===== src/rtl/cmp_result_decoder.sv =====
// Consumes 13-bit comparator status words over valid/ready, drives E/G/L/- on a 7-seg display,
// and keeps saturating outcome counters. Define CMP_DEC_SEG_INV_EN for common-anode segments.
module cmp_result_decoder #(
  parameter int unsigned CNT_W    = 8,
  parameter int unsigned HOLD_CYC = 4
) (
  input  logic             clk,
  input  logic             rst_n,
  input  logic [12:0]      res_in,
  input  logic             res_valid,
  output logic             res_ready,
  input  logic             clr_stats,
  output logic             eq,
  output logic             gt,
  output logic             lt,
  output logic [6:0]       seg_out,
  output logic             err,
  output logic [CNT_W-1:0] cnt_eq,
  output logic [CNT_W-1:0] cnt_gt,
  output logic [CNT_W-1:0] cnt_lt
);

`ifdef CMP_DEC_SEG_INV_EN
  localparam logic [6:0] SegMask = 7'b1111111;
`else
  localparam logic [6:0] SegMask = 7'b0000000;
`endif

  localparam logic [6:0] SegBlank = 7'b0000000 ^ SegMask;
  localparam logic [6:0] SegE     = 7'b1111001 ^ SegMask;
  localparam logic [6:0] SegG     = 7'b0111101 ^ SegMask;
  localparam logic [6:0] SegL     = 7'b0111000 ^ SegMask;
  localparam logic [6:0] SegDash  = 7'b1000000 ^ SegMask;

  localparam logic [7:0]       HoldInit = 8'(HOLD_CYC - 1);
  localparam logic [CNT_W-1:0] CntOne   = CNT_W'(1);
  localparam logic [CNT_W-1:0] CntMax   = {CNT_W{1'b1}};

  typedef enum logic [0:0] {StIdle, StHold} state_e;

  state_e           state_q;
  logic [7:0]       hold_q;
  logic [2:0]       flags_q;
  logic [6:0]       seg_q;
  logic             err_q;
  logic [CNT_W-1:0] cnt_eq_q, cnt_gt_q, cnt_lt_q;

  logic       accept;
  logic       legal;
  logic [6:0] seg_d;

  always_comb begin
    accept = res_valid && (state_q == StIdle);
    legal  = (res_in[12:3] == 10'd0) &&
             ((res_in[2:0] == 3'b001) || (res_in[2:0] == 3'b010) || (res_in[2:0] == 3'b100));
    seg_d  = SegDash;
    if (legal) begin
      unique case (res_in[2:0])
        3'b001:  seg_d = SegE;
        3'b010:  seg_d = SegG;
        default: seg_d = SegL;
      endcase
    end
  end

  always_ff @(posedge clk or negedge rst_n) begin
    if (!rst_n) begin
      state_q  <= StIdle;
      hold_q   <= 8'd0;
      flags_q  <= 3'b000;
      seg_q    <= SegBlank;
      err_q    <= 1'b0;
      cnt_eq_q <= '0;
      cnt_gt_q <= '0;
      cnt_lt_q <= '0;
    end else begin
      unique case (state_q)
        StIdle: begin
          if (accept) begin
            state_q <= StHold;
            hold_q  <= HoldInit;
          end
        end
        StHold: begin
          if (hold_q == 8'd0) begin
            state_q <= StIdle;
          end else begin
            hold_q <= hold_q - 8'd1;
          end
        end
        default: state_q <= StIdle;
      endcase

      if (accept) begin
        seg_q <= seg_d;
        if (legal) begin
          flags_q <= res_in[2:0];
          if (res_in[0] && (cnt_eq_q != CntMax)) cnt_eq_q <= cnt_eq_q + CntOne;
          if (res_in[1] && (cnt_gt_q != CntMax)) cnt_gt_q <= cnt_gt_q + CntOne;
          if (res_in[2] && (cnt_lt_q != CntMax)) cnt_lt_q <= cnt_lt_q + CntOne;
        end else begin
          flags_q <= 3'b000;
          err_q   <= 1'b1;
        end
      end

      // Placed last so a clear on the accepting edge overrides the counter/err updates above.
      if (clr_stats) begin
        cnt_eq_q <= '0;
        cnt_gt_q <= '0;
        cnt_lt_q <= '0;
        err_q    <= 1'b0;
      end
    end
  end

  assign res_ready = (state_q == StIdle);
  assign eq        = flags_q[0];
  assign gt        = flags_q[1];
  assign lt        = flags_q[2];
  assign seg_out   = seg_q;
  assign err       = err_q;
  assign cnt_eq    = cnt_eq_q;
  assign cnt_gt    = cnt_gt_q;
  assign cnt_lt    = cnt_lt_q;

endmodule

===== config.mk =====
export PLATFORM = ihp-sg13g2
export DESIGN_NAME = cmp_result_decoder
export DESIGN_NICKNAME = d
export VERILOG_FILES = /design/src/rtl/cmp_result_decoder.sv
export SDC_FILE = /design/constraint.sdc
export NUM_CORES = 1
export LEC_CHECK = 0
export BUFFER_PORTS_ARGS = -buffer_cell sg13g2_buf_2
export CORE_AREA = 24 24 122 106
export DETAILED_ROUTE_END_ITERATION = 6
export DIE_AREA = 0 0 146 130
export GPL_TIMING_DRIVEN = 1
export HOLD_SLACK_MARGIN = 0.12
export PLACE_DENSITY_LB_ADDON = 0.05
export SLEW_MARGIN = 5
export SYNTH_ARGS = -nofsm -noshare
export SYNTH_HDL_FRONTEND = slang
export SYNTH_SLANG_ARGS = --single-unit
export TNS_END_PERCENT = 10

===== constraint.sdc =====
create_clock -name clk -period 2.5 [get_ports clk]
set_input_delay 0.625 -clock clk [delete_from_list [all_inputs] [get_ports clk]]
set_output_delay 0.625 -clock clk [all_outputs]
set_load 0.005 [all_outputs]

# After elaboration in Yosys (flattened, before gate mapping)
# Index checks and enable logic that the tools add are counted.
[totals] output_inout_bits=36 inputBits=17 ff_bits=44
[op_classes] n_reduce_logical=19 add_sub_neg=4 bitwise=1 n_eq_ne=9 n_mux=24
[op_table] operator="8-bit two-way mux" n=14
[op_table] operator="8-bit by 1-bit adder with 8-bit output (second input constant)" n=3
[op_table] operator="8-bit inequality test (second input constant)" n=3
[op_table] operator="8-bit case mux with 2 select lines" n=1
[op_table] operator="7-bit case mux with 2 select lines" n=1
[op_table] operator="10-bit logical NOT" n=1
[op_table] operator="2-bit nonzero test" n=5
[op_table] operator="3-bit AND reduction" n=3
[op_table] operator="8-bit logical NOT" n=1
[op_table] operator="8-bit by 1-bit subtractor with 8-bit output (second input constant)" n=1
[op_table] operator="7-bit two-way mux" n=1
[op_table] operator="1-bit logical AND" n=5
[op_table] operator="1-bit two-way mux" n=5
[op_table] operator="2-bit inequality test (second input constant)" n=2
[op_table] operator="2-bit AND reduction" n=2
[op_table] operator="3-bit by 1-bit equality test with 1-bit output (second input constant)" n=1
[op_table] operator="3-bit by 2-bit equality test with 1-bit output (second input constant)" n=1
[op_table] operator="3-bit equality test (second input constant)" n=1
[op_table] operator="3-bit two-way mux" n=1
[op_table] operator="1-bit logical OR" n=2
[op_table] operator="2-bit by 1-bit inequality test with 1-bit output (second input constant)" n=1
[op_table] operator="1-bit case mux with 2 select lines" n=1
[op_table] operator="1-bit NOT" n=1

# Logic depth before layout (Yosys ltp)
# Gate-level depths: netlist of the first run.
[logic_depth] depth_word=7 ltp_mapped=6

# Worst setup path after synthesis of the first run
# OpenSTA, ideal clock, no wires.
[synth_path] kind="in2reg" startpoint="in res_in[11]" endpoint="reg cnt_eq_q[4] (netlist: cnt_eq[4])" arrival_ps=1425 path_slack_ps=951 cell_stages=6 path_buffers=1 path_cell_list="or4_1 -> or4_1 -> buf_4 -> nor4_1 -> xnor2_1 -> nor2_1"
[synth_between] elab_chain_cells=4
[synth_rtl] element="from (decl)" line_no="9" source="input logic [12:0] res_in,"
[synth_rtl] element="10-bit logical NOT" line_no="54" source="legal = (res_in[12:3] == 10'd0) &&"
[synth_rtl] element="1-bit logical AND" line_no="54"
[synth_rtl] element="2-bit nonzero test (no line)"
[synth_rtl] element="3-bit AND reduction (no line)"
[synth_rtl] element="to (signal assigned)" line_no="98" source="if (res_in[0] && (cnt_eq_q != CntMax)) cnt_eq_q <= cnt_eq_q + CntOne;"
[synth_rtl] element="to (decl)" line_no="46" source="logic [CNT_W-1:0] cnt_eq_q, cnt_gt_q, cnt_lt_q;"
# Every way passes these cells.
# A chain may end at the register's enable or synchronous reset.

# Final worst setup path of the first run
[layout_path] startpoint="in res_in[11]" endpoint="reg cnt_lt_q[2] (netlist: cnt_lt[2])"
[layout_between] elab_chain_cells=4
[layout_rtl] element="10-bit logical NOT" line_no="54"
[layout_rtl] element="1-bit logical AND" line_no="54"
[layout_rtl] element="2-bit nonzero test (no line)"
[layout_rtl] element="3-bit AND reduction (no line)"
[layout_rtl] element="to (signal assigned)" line_no="100" source="if (res_in[2] && (cnt_lt_q != CntMax)) cnt_lt_q <= cnt_lt_q + CntOne;"
[layout_rtl] element="to (decl)" line_no="46"
# Every way passes these cells.

==> reports/summary.txt, run 1 <==
Metal4 wire length: 26 um
Drt drc: 0
Storage element area: 1960 um^2
Crit path launch type: primary input
Die Wd: 146 um
TNS Setup: 0 ns
Crit path cell chain: buf_2 -> nor4_2 -> nand3_1 -> nand3b_1 -> buf_1 -> or3_1 -> a21oi_1
Final hold viol count: 0
Critical R2R Launch: state_q
Worst Path Max Fanout: 8
Mapped Area: 3785 um^2
Hold Crit Start: hold_q[3]
Max-fanout violation count: 0
Status: finished clean
Mapped Cells: 225
Slowest cell on crit path: nand3_1
CTS H-tree depth: 3
Yosys cell types: 32
Pin count of the biggest net entering global routing: 9
Slew Limit Fails: 0
# fillers: 434
Fin Clk Skew: 0.003463 ns
Number of antenna-violating nets in the routed design: 0
Fin util: 0.5628
# rows: 21
Post-CTS Setup Repair Bufs: 0
Avg Vias per Cell: 6.063
Fin crit share: 0.6358
Drt wl/cell: 25.46 um
Clock slew at reported path FFs: 0.04 ns
Tapcell Cnt: 0
GPL Wtd Cong: 0.5031
Crit end category: flip-flop
Clk sink count: 40
Metal3 WL post-DR: 3373 um
Metal2 Routed Length: 3904 um
Max_slew headroom: 0.8515
Via count: 1740
Crit Path Category: primary input to flip-flop
Hold Slack: 0.3000 ns
Worst vdd ir: 3.655 mV
GR Overflow Total: 0
P_leak: 230.4 nW
Final Setup Violations: 0
Area of the die: 18980 um^2
WL final: 7308 um
Tot Pwr: 1.152 mW
Initial Utilization: 0.4869
Clock latency on the worst-skew pair: 0.22 ns
Worst Hold Class: flip-flop to flip-flop
Slew of the pin with the lowest slew margin: 0.3723 ns
I/O Pins: 53
RSZ-0062 raised after global routing: false
PostCTS Resize Cnt: 0
CP Data Required Time: 2.60 ns
Multi-input gate area: 1637 um^2
Core Region: 7773 um^2
Fmax: 629.1 MHz
Slowest Stage Delay on Critical Path: 0.24 ns
Number of global-route vias before repair: 1879
Layout area overhead: 15.58%
Tot GR Track Use: 0.05395
Root buffer cell: buf_4
Detailed placer's ending HPWL: 5741 um
Fin nets: 306
N_diodes: 0
Crit path launch: res_in[11]
Clock buffer depth: 2
Syn_nets: 242
Seq/Total Area, Yosys: 0.5177
Mean Syn Cell Area: 16.82 um^2
Post-synthesis register bit count: 40
First-pass GRT wire length: 11660 um
CTS tree: done
Hold-fix buffers, CTS: 0
Number of antenna violations at the first check in global routing: 0
# port buffers: 51
First-pass DRT Iterations: 4
P per Cell Area: 263.4 nW/um^2
Synth Warn #: 1
Final critical-path required period: 1.590 ns
CTS buffer count: 9
Max-Cap Viols: 0
Detailed Route Iter0 Violations: 76
Die Ht: 130 um
CP arrival: 1.69 ns
Share of layout cells above drive strength 1: 0.2230
==> area by class of cell <==
class                           instances  share of cell area
Timing Repair Buffer                   65              0.1290
Inverter                               14             0.01742
Tie cell                                1            0.001659
Sequential cell                        40              0.4479
Clock buffer                            9             0.02986
Multi-Input combinational cell        158              0.3741
==> cells in the final DEF, fill, tap and decap left out, drive strengths merged, types with 4 or more instances in the layout <==
| cell | netlist | layout |
|---|---|---|
| a21o | 7 | 7 |
| a21oi | 15 | 15 |
| and2 | 4 | 4 |
| buf | 12 | 74 |
| dfrbpq | 40 | 40 |
| inv | 14 | 14 |
| nand2 | 12 | 12 |
| nand2b | 5 | 5 |
| nand3 | 12 | 12 |
| nand4 | 8 | 8 |
| nor2 | 19 | 19 |
| nor2b | 5 | 5 |
| nor3 | 4 | 4 |
| nor4 | 12 | 12 |
| o21ai | 16 | 16 |
| or2 | 4 | 4 |
| or3 | 9 | 9 |
| xnor2 | 8 | 8 |
==> metrics by stage <==
stage | std cells | cell area (um^2) | worst slack [ns]
final | 287 | 4375 | 0.9105
after global routing | 287 | 4375 | 0.7891
after CTS | 287 | 4375 | 0.9097
after detailed placement | 278 | 4244 | 0.6723
after global placement | 278 | 4244 | 0.7008
after floorplan | 225 | 3785 | 0.9511
==> critical path, delay by kind of cell <==
family          cells  cell delay (ns)
buf+inv             2             0.23
compound gates      1             0.08
simple gates        4             0.76
==> Yosys cell counts, drive strengths merged <==
cell type / count / share of area
a21o: 7 / 0.023
a21oi: 15 / 0.036
a221oi: 1 / 0.0038
a22oi: 2 / 0.0057
and2: 4 / 0.0096
and3: 3 / 0.010
and4: 3 / 0.012
buf: 12 / 0.028
dfrbpq: 40 / 0.52
inv: 14 / 0.020
mux2: 2 / 0.0096
nand2: 12 / 0.023
nand2b: 5 / 0.013
nand3: 12 / 0.029
nand3b: 3 / 0.010
nand4: 8 / 0.023
nor2: 19 / 0.036
nor2b: 5 / 0.012
nor3: 4 / 0.012
nor4: 12 / 0.040
o21ai: 16 / 0.038
or2: 4 / 0.0096
or3: 9 / 0.030
or4: 2 / 0.0077
tielo: 1 / 0.0019
xnor2: 8 / 0.031
xor2: 2 / 0.0077
==> final timing paths <==
| kind | endpoint | slack [ns] | cells past startpoint |
|---|---|---|---|
| max in group asynchronous | hold_q[2] | 1.37 | 3 |
| setup / recovery | cnt_lt[2] | 0.91 | 7 |
| setup reg to reg | cnt_gt[4] | 1.08 | 7 |
| hold reg to reg | hold_q[3] | 0.30 | 2 |
| min in group asynchronous | cnt_gt[7] | 0.62 | 1 |
| hold / removal | hold_q[3] | 0.30 | 2 |
==> sequential cells by signal (all words and copies together), names as in the netlist <==
signal and count:
cnt_eq 8, cnt_gt 8, cnt_lt 8, err 1, flags_q 3, hold_q 8, seg_out 3, state_q 1
==> cells by family after synthesis <==
kind of cell | Yosys count | synth area share
mux | 2 | 0.009588
flops | 40 | 0.5177
simple gates | 105 | 0.2771
compound gates | 41 | 0.1074
buf+inv | 26 | 0.04794
xor+xnor | 10 | 0.03835
other cells | 1 | 0.001918
==> routing by layer <==
metal	vias to the layer above	part of all wire	GRT usage
Metal5	-	0.00055	0
Metal3	11	0.46	0.08841
Metal2	779	0.53	0.1321
Metal1	948	-	-
Metal4	2	0.0036	0
==> power breakdown <==
group | switching (mW) | internal [mW]
clock | 0.133 | 0.132
sequential | 0.00000596 | 0.853
combinational | 0.0217 | 0.0128
No activity file was read; power rests on OpenSTA's default activity.
==> run 2, diff against run 1 <==
--- a/config.mk
+++ b/config.mk
@@ -5,10 +5,11 @@
 export SDC_FILE = /design/constraint.sdc
 export NUM_CORES = 1
 export LEC_CHECK = 0
+export ABC_AREA = 1
 export BUFFER_PORTS_ARGS = -buffer_cell sg13g2_buf_2
-export CORE_AREA = 24 24 122 106
+export CORE_AREA = 24 24 125 108
 export DETAILED_ROUTE_END_ITERATION = 6
-export DIE_AREA = 0 0 146 130
+export DIE_AREA = 0 0 149 132
 export GPL_TIMING_DRIVEN = 1
 export HOLD_SLACK_MARGIN = 0.12
 export PLACE_DENSITY_LB_ADDON = 0.05
==> constraint.sdc (replaced) <==
create_clock -name clk -period 1.3 [get_ports clk]
set_input_delay 0.325 -clock clk [delete_from_list [all_inputs] [get_ports clk]]
set_output_delay 0.325 -clock clk [all_outputs]
set_load 0.005 [all_outputs]
==> reports/summary.txt, run 2 <==
Status: finished clean
First-pass GRT wire length: 11820 um (+1.3%)
Slowest Stage Delay on Critical Path: 0.21 ns (-0.03 ns)
CTS H-tree depth: 3 (unchanged)
Fin Clk Skew: 0.004140 ns (+0.0006770 ns)
Hold Path Sink: err
Post-synthesis register bit count: 40 (unchanged)
Placed insts: 346 (+24%)
Drt wl/cell: 20.84 um (-18%)
Worst vdd ir: 4.035 mV (+10%)
First-pass DRT Iterations: 4 (unchanged)
Die Ht: 132 um (+1.5%)
Core Region: 8002 um^2 (+2.9%)
Syn_nets: 286 (+18%)
Multiplexer area fraction after synthesis: 0 (-0.009588)
Crit path cell chain: inv_1 -> nor3_2 -> nand2_2 -> nor2b_2 -> nand2b_1 -> nand3_1 -> buf_4 -> nand2_2 -> nand2_1 -> nand2_1
Final Setup Violations: 0 (unchanged)
Yosys top cell by area: dfrbpq_1
Fmax: 845.0 MHz
Max-Cap Viols: 0 (unchanged)
P per Cell Area: 476.1 nW/um^2 (+81%)
Initial Utilization: 0.4832 (-0.003708)
Logic pwr share: 0.032 (+0.002)
Slew Limit Fails: 0 (unchanged)
Final cell count without fillers: 356 (+24%)
Tot Pwr: 2.223 mW (+93%)
Crit end category: flip-flop
Yosys top cell area share: 0.5068 (-0.01094)
Clock power share: 0.232 (+0.002)
CP Data Required Time: 1.41 ns (-1.19 ns)
XOR/XNOR Fraction of Synth Area: 0.01126 (-0.02709)
Max-fanout violation count: 0 (unchanged)
Number of antenna-violating nets in the routed design: 0 (unchanged)
Die Wd: 149 um (+2.1%)
Worst Path Max Fanout: 8 (unchanged)
# port buffers: 51 (unchanged)
Crit path launch type: flip-flop
Root buffer cell: buf_4
Clk sink count: 40 (unchanged)
CP delay by family, top: simple AND/OR/NAND/NOR gates
Tot GR Track Use: 0.05341 (-0.0005450)
Max_slew headroom: 0.9066 (+0.05505)
RSZ-0062 raised after global routing: false
Hold Crit Start: clr_stats
Number of global-route vias before repair: 1958 (+4.2%)
CP arrival: 1.29 ns (-0.40 ns)
Detailed placer's ending HPWL: 5980 um (+4.2%)
Clock buffer depth: 2 (unchanged)
Compound-Gate Fraction of Synth Area: 0.07226 (-0.03511)
Crit Path Category: flip-flop to flip-flop
P_leak: 226.1 nW (-1.8%)
Synth Flop Type: dfrbpq_1
Yosys cell types: 24 (-25%)
Commonest non-fill, non-tap cell in the layout: buf_2
Count leader, synth: nand2_1
Critical path buffers and inverters: 2 (unchanged)
Reg2reg setup slack: 0.12 ns (-0.96 ns)
Layout area overhead: 20.79%
Worst R2R End: cnt_gt[2]
Fin crit share: 0.9103
Final hold viol count: 0 (unchanged)
Drt drc: 0 (unchanged)
Clock latency on the worst-skew pair: 0.22 ns (about the same)
Fin nets: 375 (+23%)
CTS tree: done
Area of the die: 19670 um^2 (+3.6%)
Sw Ratio: 0.1387 (+0.004035)
CTS buffer count: 9 (unchanged)
Avg Vias per Cell: 5.376 (-11%)
Net switching power: 0.3084 mW (+99%)
Synth Warn #: 1 (unchanged)
Most frequent cells in the layout: buf_2, nand2_1, dfrbpq_1
Main area contributors after synthesis: dfrbpq_1, nand2_1, nand3_1
Share of layout cells above drive strength 1: 0.2472 (+0.02419)
N_diodes: 0 (unchanged)
Critical R2R Launch: cnt_gt[2]
Slew of the pin with the lowest slew margin: 0.2343 ns (-0.1380 ns)
Mapped Cells: 269 (+20%)
Slowest cell on crit path: dfrbpq_1
Via count: 1914 (+10%)
Worst Hold Class: primary input to flip-flop
Tapcell Cnt: 0 (unchanged)
I/O Pins: 53 (unchanged)
Register share of total power: 0.735 (-0.005)
Pin count of the biggest net entering global routing: 9 (unchanged)
GR Overflow Total: 0 (unchanged)
Clock slew at reported path FFs: 0.04 ns (about the same)
List of most frequent post-synthesis cells: nand2_1, dfrbpq_1, nor2_1
# rows: 21 (unchanged)
Hold path cells: 2 (unchanged)
Simple-Gate Fraction of Synth Area: 0.3449 (+0.06782)
Number of antenna violations at the first check in global routing: 0 (unchanged)
Largest family of logic cells by synthesized area: simple AND/OR/NAND/NOR gates
Cell depth of the worst flop-to-flop path: 10 (+3)
Detailed Route Iter0 Violations: 113 (+49%)
Seq/Total Area, Yosys: 0.5068 (-0.01094)
Mean Syn Cell Area: 14.37 um^2 (-15%)
Internal: 1.915 mW (+92%)
WL final: 7419 um (+1.5%)
Final critical-path required period: 1.183 ns
Mapped Area: 3866 um^2 (+2.2%)
GPL Wtd Cong: 0.5428 (+7.9%)
-- run 2: changes by cell type after synthesis, sizes merged, moves of 9 or more --
| cell | before | now |
|---|---|---|
| nand2 | 12 | 61 |
| nor2 | 19 | 36 |
| inv | 14 | 29 |
| nand3 | 12 | 27 |
| nor3 | 4 | 17 |
| nor4 | 12 | 0 |
| or3 | 9 | 0 |
-- run 2: worst register-to-register path: stages, from the launching register on --
cell      delay [ns]
dfrbpq_1        0.21
inv_1           0.06
nor3_2          0.16
nand2_2         0.08
nor2b_2         0.09
nand2b_1        0.10
nand3_1         0.06
buf_4           0.11
nand2_2         0.10
nand2_1         0.05
nand2_1         0.05
-- run 2: area by class of cell --
class                   instances  area (um^2)
clock buffers                   9        130.6
fillers                       464         3331
inverters                      29        163.3
multi-input cells             189         1660
flip-flops and latches         40         1961
tie cells                       1        7.258
repair buffers                 88        747.5
-- run 2: per-layer routing --
layer / track usage / wire (um) / part of all wire / vias up
Metal2: 0.1247 / 3846 / 0.52 / 833
Metal1: - / - / - / 1069
Metal3: 0.09190 / 3499 / 0.47 / 12
Metal4: 0 / 74 / 0.010 / 0
Metal5: 0 / 0 / 0 / -
-- run 2: cell families after synthesis --
logic type             Yosys count
AND/OR/NAND/NOR                157
buffers and inverters           39
XOR/XNOR                         3
other                            1
flip-flops                      40
AO/OA/AOI/OAI                   29
-- run 2: worst max path at each step --
stage / slack, ns / cells past startpoint / to / startpoint
after floorplan: 0.16 / 9 / cnt_lt[3] / res_in[11]
after global placement: -0.02 / 11 / cnt_eq[6] / res_in[0]
after detailed placement: -0.04 / 10 / cnt_lt[6] / res_in[11]
after CTS: 0.09 / 10 / cnt_gt[5] / cnt_gt[1]
after global routing: 0.004 / 10 / cnt_gt[5] / cnt_gt[1]
final: 0.12 / 10 / cnt_gt[2] / cnt_gt[2]
-- run 2: power groups by stage --
stage          registers, mW  clock network, mW  logic [mW]
6_report                1.63              0.516      0.0722
5_1_grt                 1.63              0.585      0.0806
4_1_cts                 1.63              0.536      0.0730
3_5_place_dp            1.65                  0      0.0727
3_3_place_gp            1.65                  0      0.0725
2_1_floorplan           1.66                  0      0.0233
-- run 2: timing repair --
action	in CTS	in global routing
endpoints found under the setup margin	0	6
setup buffers	0	1
hold buffers	0	0
gates resized for setup	0	2
-- run 2: metrics by stage --
stage               cell area (um^2)  utilization  setup slack (ns)  hold WS [ns]  setup TNS [ns]
floorplan                       3866            -            0.1577        0.2540               0
global placement                4527       0.5658          -0.02297        0.2668         -0.1174
detailed placement              4527       0.5658          -0.04064        0.2693         -0.1341
CTS                             4658       0.5821           0.08776        0.2417               0
global route                    4670       0.5837          0.003548        0.2410               0
finish                          4670       0.5837            0.1166        0.2518               0
==> run 3, diff against run 2 <==
--- a/config.mk
+++ b/config.mk
@@ -5,11 +5,10 @@
 export SDC_FILE = /design/constraint.sdc
 export NUM_CORES = 1
 export LEC_CHECK = 0
-export ABC_AREA = 1
 export BUFFER_PORTS_ARGS = -buffer_cell sg13g2_buf_2
-export CORE_AREA = 24 24 125 108
+export CORE_AREA = 24 24 124 107
 export DETAILED_ROUTE_END_ITERATION = 6
-export DIE_AREA = 0 0 149 132
+export DIE_AREA = 0 0 148 131
 export GPL_TIMING_DRIVEN = 1
 export HOLD_SLACK_MARGIN = 0.12
 export PLACE_DENSITY_LB_ADDON = 0.05
==> constraint.sdc (replaced) <==
create_clock -name clk -period 1.3 [get_ports clk]
set_input_delay 0.13 -clock clk [delete_from_list [all_inputs] [get_ports clk]]
set_output_delay 0.13 -clock clk [all_outputs]
set_load 0.005 [all_outputs]
==> reports/summary.txt, run 3 (synthesis results as in run 1) <==
Max-Cap Viols: 0 (unchanged)
Number of antenna-violating nets in the routed design: 0 (unchanged)
Via count: 1786 (-6.7%)
Commonest non-fill, non-tap cell in the layout: buf_2
Fmax: 827.8 MHz (-2.0%)
Cell depth of the worst flop-to-flop path: 5 (-5)
# rows: 21 (unchanged)
Final critical-path required period: 1.208 ns (+0.02465 ns)
Metal2 Routed Length: 3847 um (about the same)
P per Cell Area: 497.9 nW/um^2 (+4.6%)
CP arrival: 1.31 ns (+0.02 ns)
GPL Wtd Cong: 0.5064 (-6.7%)
Final WS setup: 0.09197 ns (-0.02465 ns)
CP Data Required Time: 1.41 ns (about the same)
Area of the die: 19390 um^2 (-1.4%)
Metal4 wire length: 85 um (+15%)
Tot Pwr: 2.223 mW (about the same)
CTS buffer count: 9 (unchanged)
Clock latency on the worst-skew pair: 0.23 ns (about the same)
Layout area overhead: 17.98%
# fillers: 437 (-5.8%)
WL final: 7417 um (about the same)
Most frequent cells in the layout: buf_2, dfrbpq_1, nor2_1
Worst R2R End: cnt_eq[2]
Fin crit share: 0.9293 (+0.01896)
Crit end category: flip-flop
N_diodes: 0 (unchanged)
Drt drc: 0 (unchanged)
CTS tree: done
Clock slew at reported path FFs: 0.04 ns (about the same)
Worst vdd ir: 4.689 mV (+16%)
Slew of the pin with the lowest slew margin: 0.2470 ns (+0.01277 ns)
Final Setup Violations: 0 (unchanged)
Initial Utilization: 0.4776 (-0.005656)
Final cell count without fillers: 294 (-17%)
TNS Setup: 0 ns (unchanged)
Tot GR Track Use: 0.05428 (+0.0008720)
First-pass DRT Iterations: 4 (unchanged)
Core Region: 7925 um^2 (-0.95%)
Hold path cells: 2 (unchanged)
Fin Clk Skew: 0.004804 ns (+0.0006636 ns)
Drt wl/cell: 25.23 um (+21%)
Pin count of the biggest net entering global routing: 9 (unchanged)
Hold Crit Start: res_in[0]
Avg Vias per Cell: 6.075 (+13%)
Worst Hold Class: primary input to flip-flop
Share of layout cells above drive strength 1: 0.2313 (-0.01590)
Max_slew headroom: 0.9015 (-0.005092)
CTS H-tree depth: 3 (unchanged)
Status: finished clean
Fin nets: 313 (-17%)
Root buffer cell: buf_4
Post-CTS Setup Repair Bufs: 0 (unchanged)
Hold Path Sink: flags_q[0]
Number of antenna violations at the first check in global routing: 0 (unchanged)
Crit path launch type: flip-flop
Die Wd: 148 um (-0.67%)
Die Ht: 131 um (-0.76%)
Critical R2R Launch: state_q
I/O Pins: 53 (unchanged)
Final hold viol count: 0 (unchanged)
Placed insts: 283 (-18%)
Clock buffer depth: 2 (unchanged)
Clk sink count: 40 (unchanged)
P_leak: 237.7 nW (+5.1%)
Number of global-route vias before repair: 1870 (-4.5%)
Crit Path Category: flip-flop to flip-flop
Detailed Route Iter0 Violations: 93 (-18%)
Slew Limit Fails: 0 (unchanged)
Pre-CTS setup slack: 0.02684 ns (+0.06749 ns)
Metal3 WL post-DR: 3484 um (-0.43%)
First-pass GRT wire length: 11710 um (-0.91%)
Detailed placer's ending HPWL: 5853 um (-2.1%)
Max-fanout violation count: 0 (unchanged)
# port buffers: 51 (unchanged)
Reg2reg setup slack: 0.09 ns (-0.02 ns)
RSZ-0062 raised after global routing: false
Worst Path Max Fanout: 7 (-1)
GR Overflow Total: 0 (unchanged)
Tapcell Cnt: 0 (unchanged)
run 3: cell types whose count changed in the layout (fill, tap and decap cells not counted), moves of 4 or more:
cell     change
nand2_1     -37
nand2_2     -12
nor2_2       -4
nand4_1      +5
nor3_1      -12
o21ai_1      +4
nand3_1     -15
or2_1        +4
or3_1        +9
nor4_1       +9
xnor2_1      +7
buf_1       -18
inv_1       -12
nor2_1      -13
run 3: cell type report:
class,instances,area (um^2),area share
inverters,14,76.20,0.01707
tie cells,1,7.258,0.001625
repair buffers,72,644.1,0.1443
multi-input cells,158,1647,0.3690
clock buffers,9,130.6,0.02926
flip-flops and latches,40,1960,0.4388
run 3: what timing repair did:
action                     CTS  global route
setup endpoints to repair    0             5
resized for setup            0             1
hold endpoints to repair     3             1
hold buffers                 1             1
run 3: how the worst max path moves through the flow:
stage          startpoint        end  slack, ns  cells after the start
6_report          state_q  cnt_eq[2]       0.09                      5
5_1_grt           state_q  cnt_lt[5]      0.006                      6
4_1_cts           state_q  cnt_gt[4]       0.06                      6
3_5_place_dp   res_in[11]  cnt_gt[4]       0.03                      7
3_3_place_gp   res_in[11]  cnt_gt[3]       0.04                      7
2_1_floorplan     state_q  cnt_eq[4]       0.23                      6
run 3: per-layer routing:
layer / share of wire / track usage
Metal2: 0.52 / 0.1217
Metal5: 0 / 0
Metal3: 0.47 / 0.09709
Metal4: 0.011 / 0.0004655
run 3: power breakdown:
part	switching, mW	internal [mW]
Sequential	0.0000120	1.64
Combinational	0.0428	0.0283
Clock	0.259	0.253
Total	0.302	1.92
run 3: critical path, stage by stage (launching register included):
cell and delay [ns]:
dfrbpq_1 0.23, nand2b_2 0.14, or4_1 0.31, nor4_1 0.23, xnor2_1 0.14, nor2_1 0.05
run 3: stage by stage:
| step | instance area [um^2] | util | hold WS, ns |
|---|---|---|---|
| final | 4465 | 0.5634 | 0.1595 |
| after global routing | 4465 | 0.5634 | 0.1432 |
| after CTS | 4438 | 0.5600 | 0.1236 |
| after detailed placement | 4291 | 0.5414 | 0.2913 |
| after global placement | 4291 | 0.5414 | 0.2841 |
| after floorplan | 3785 | - | 0.2270 |
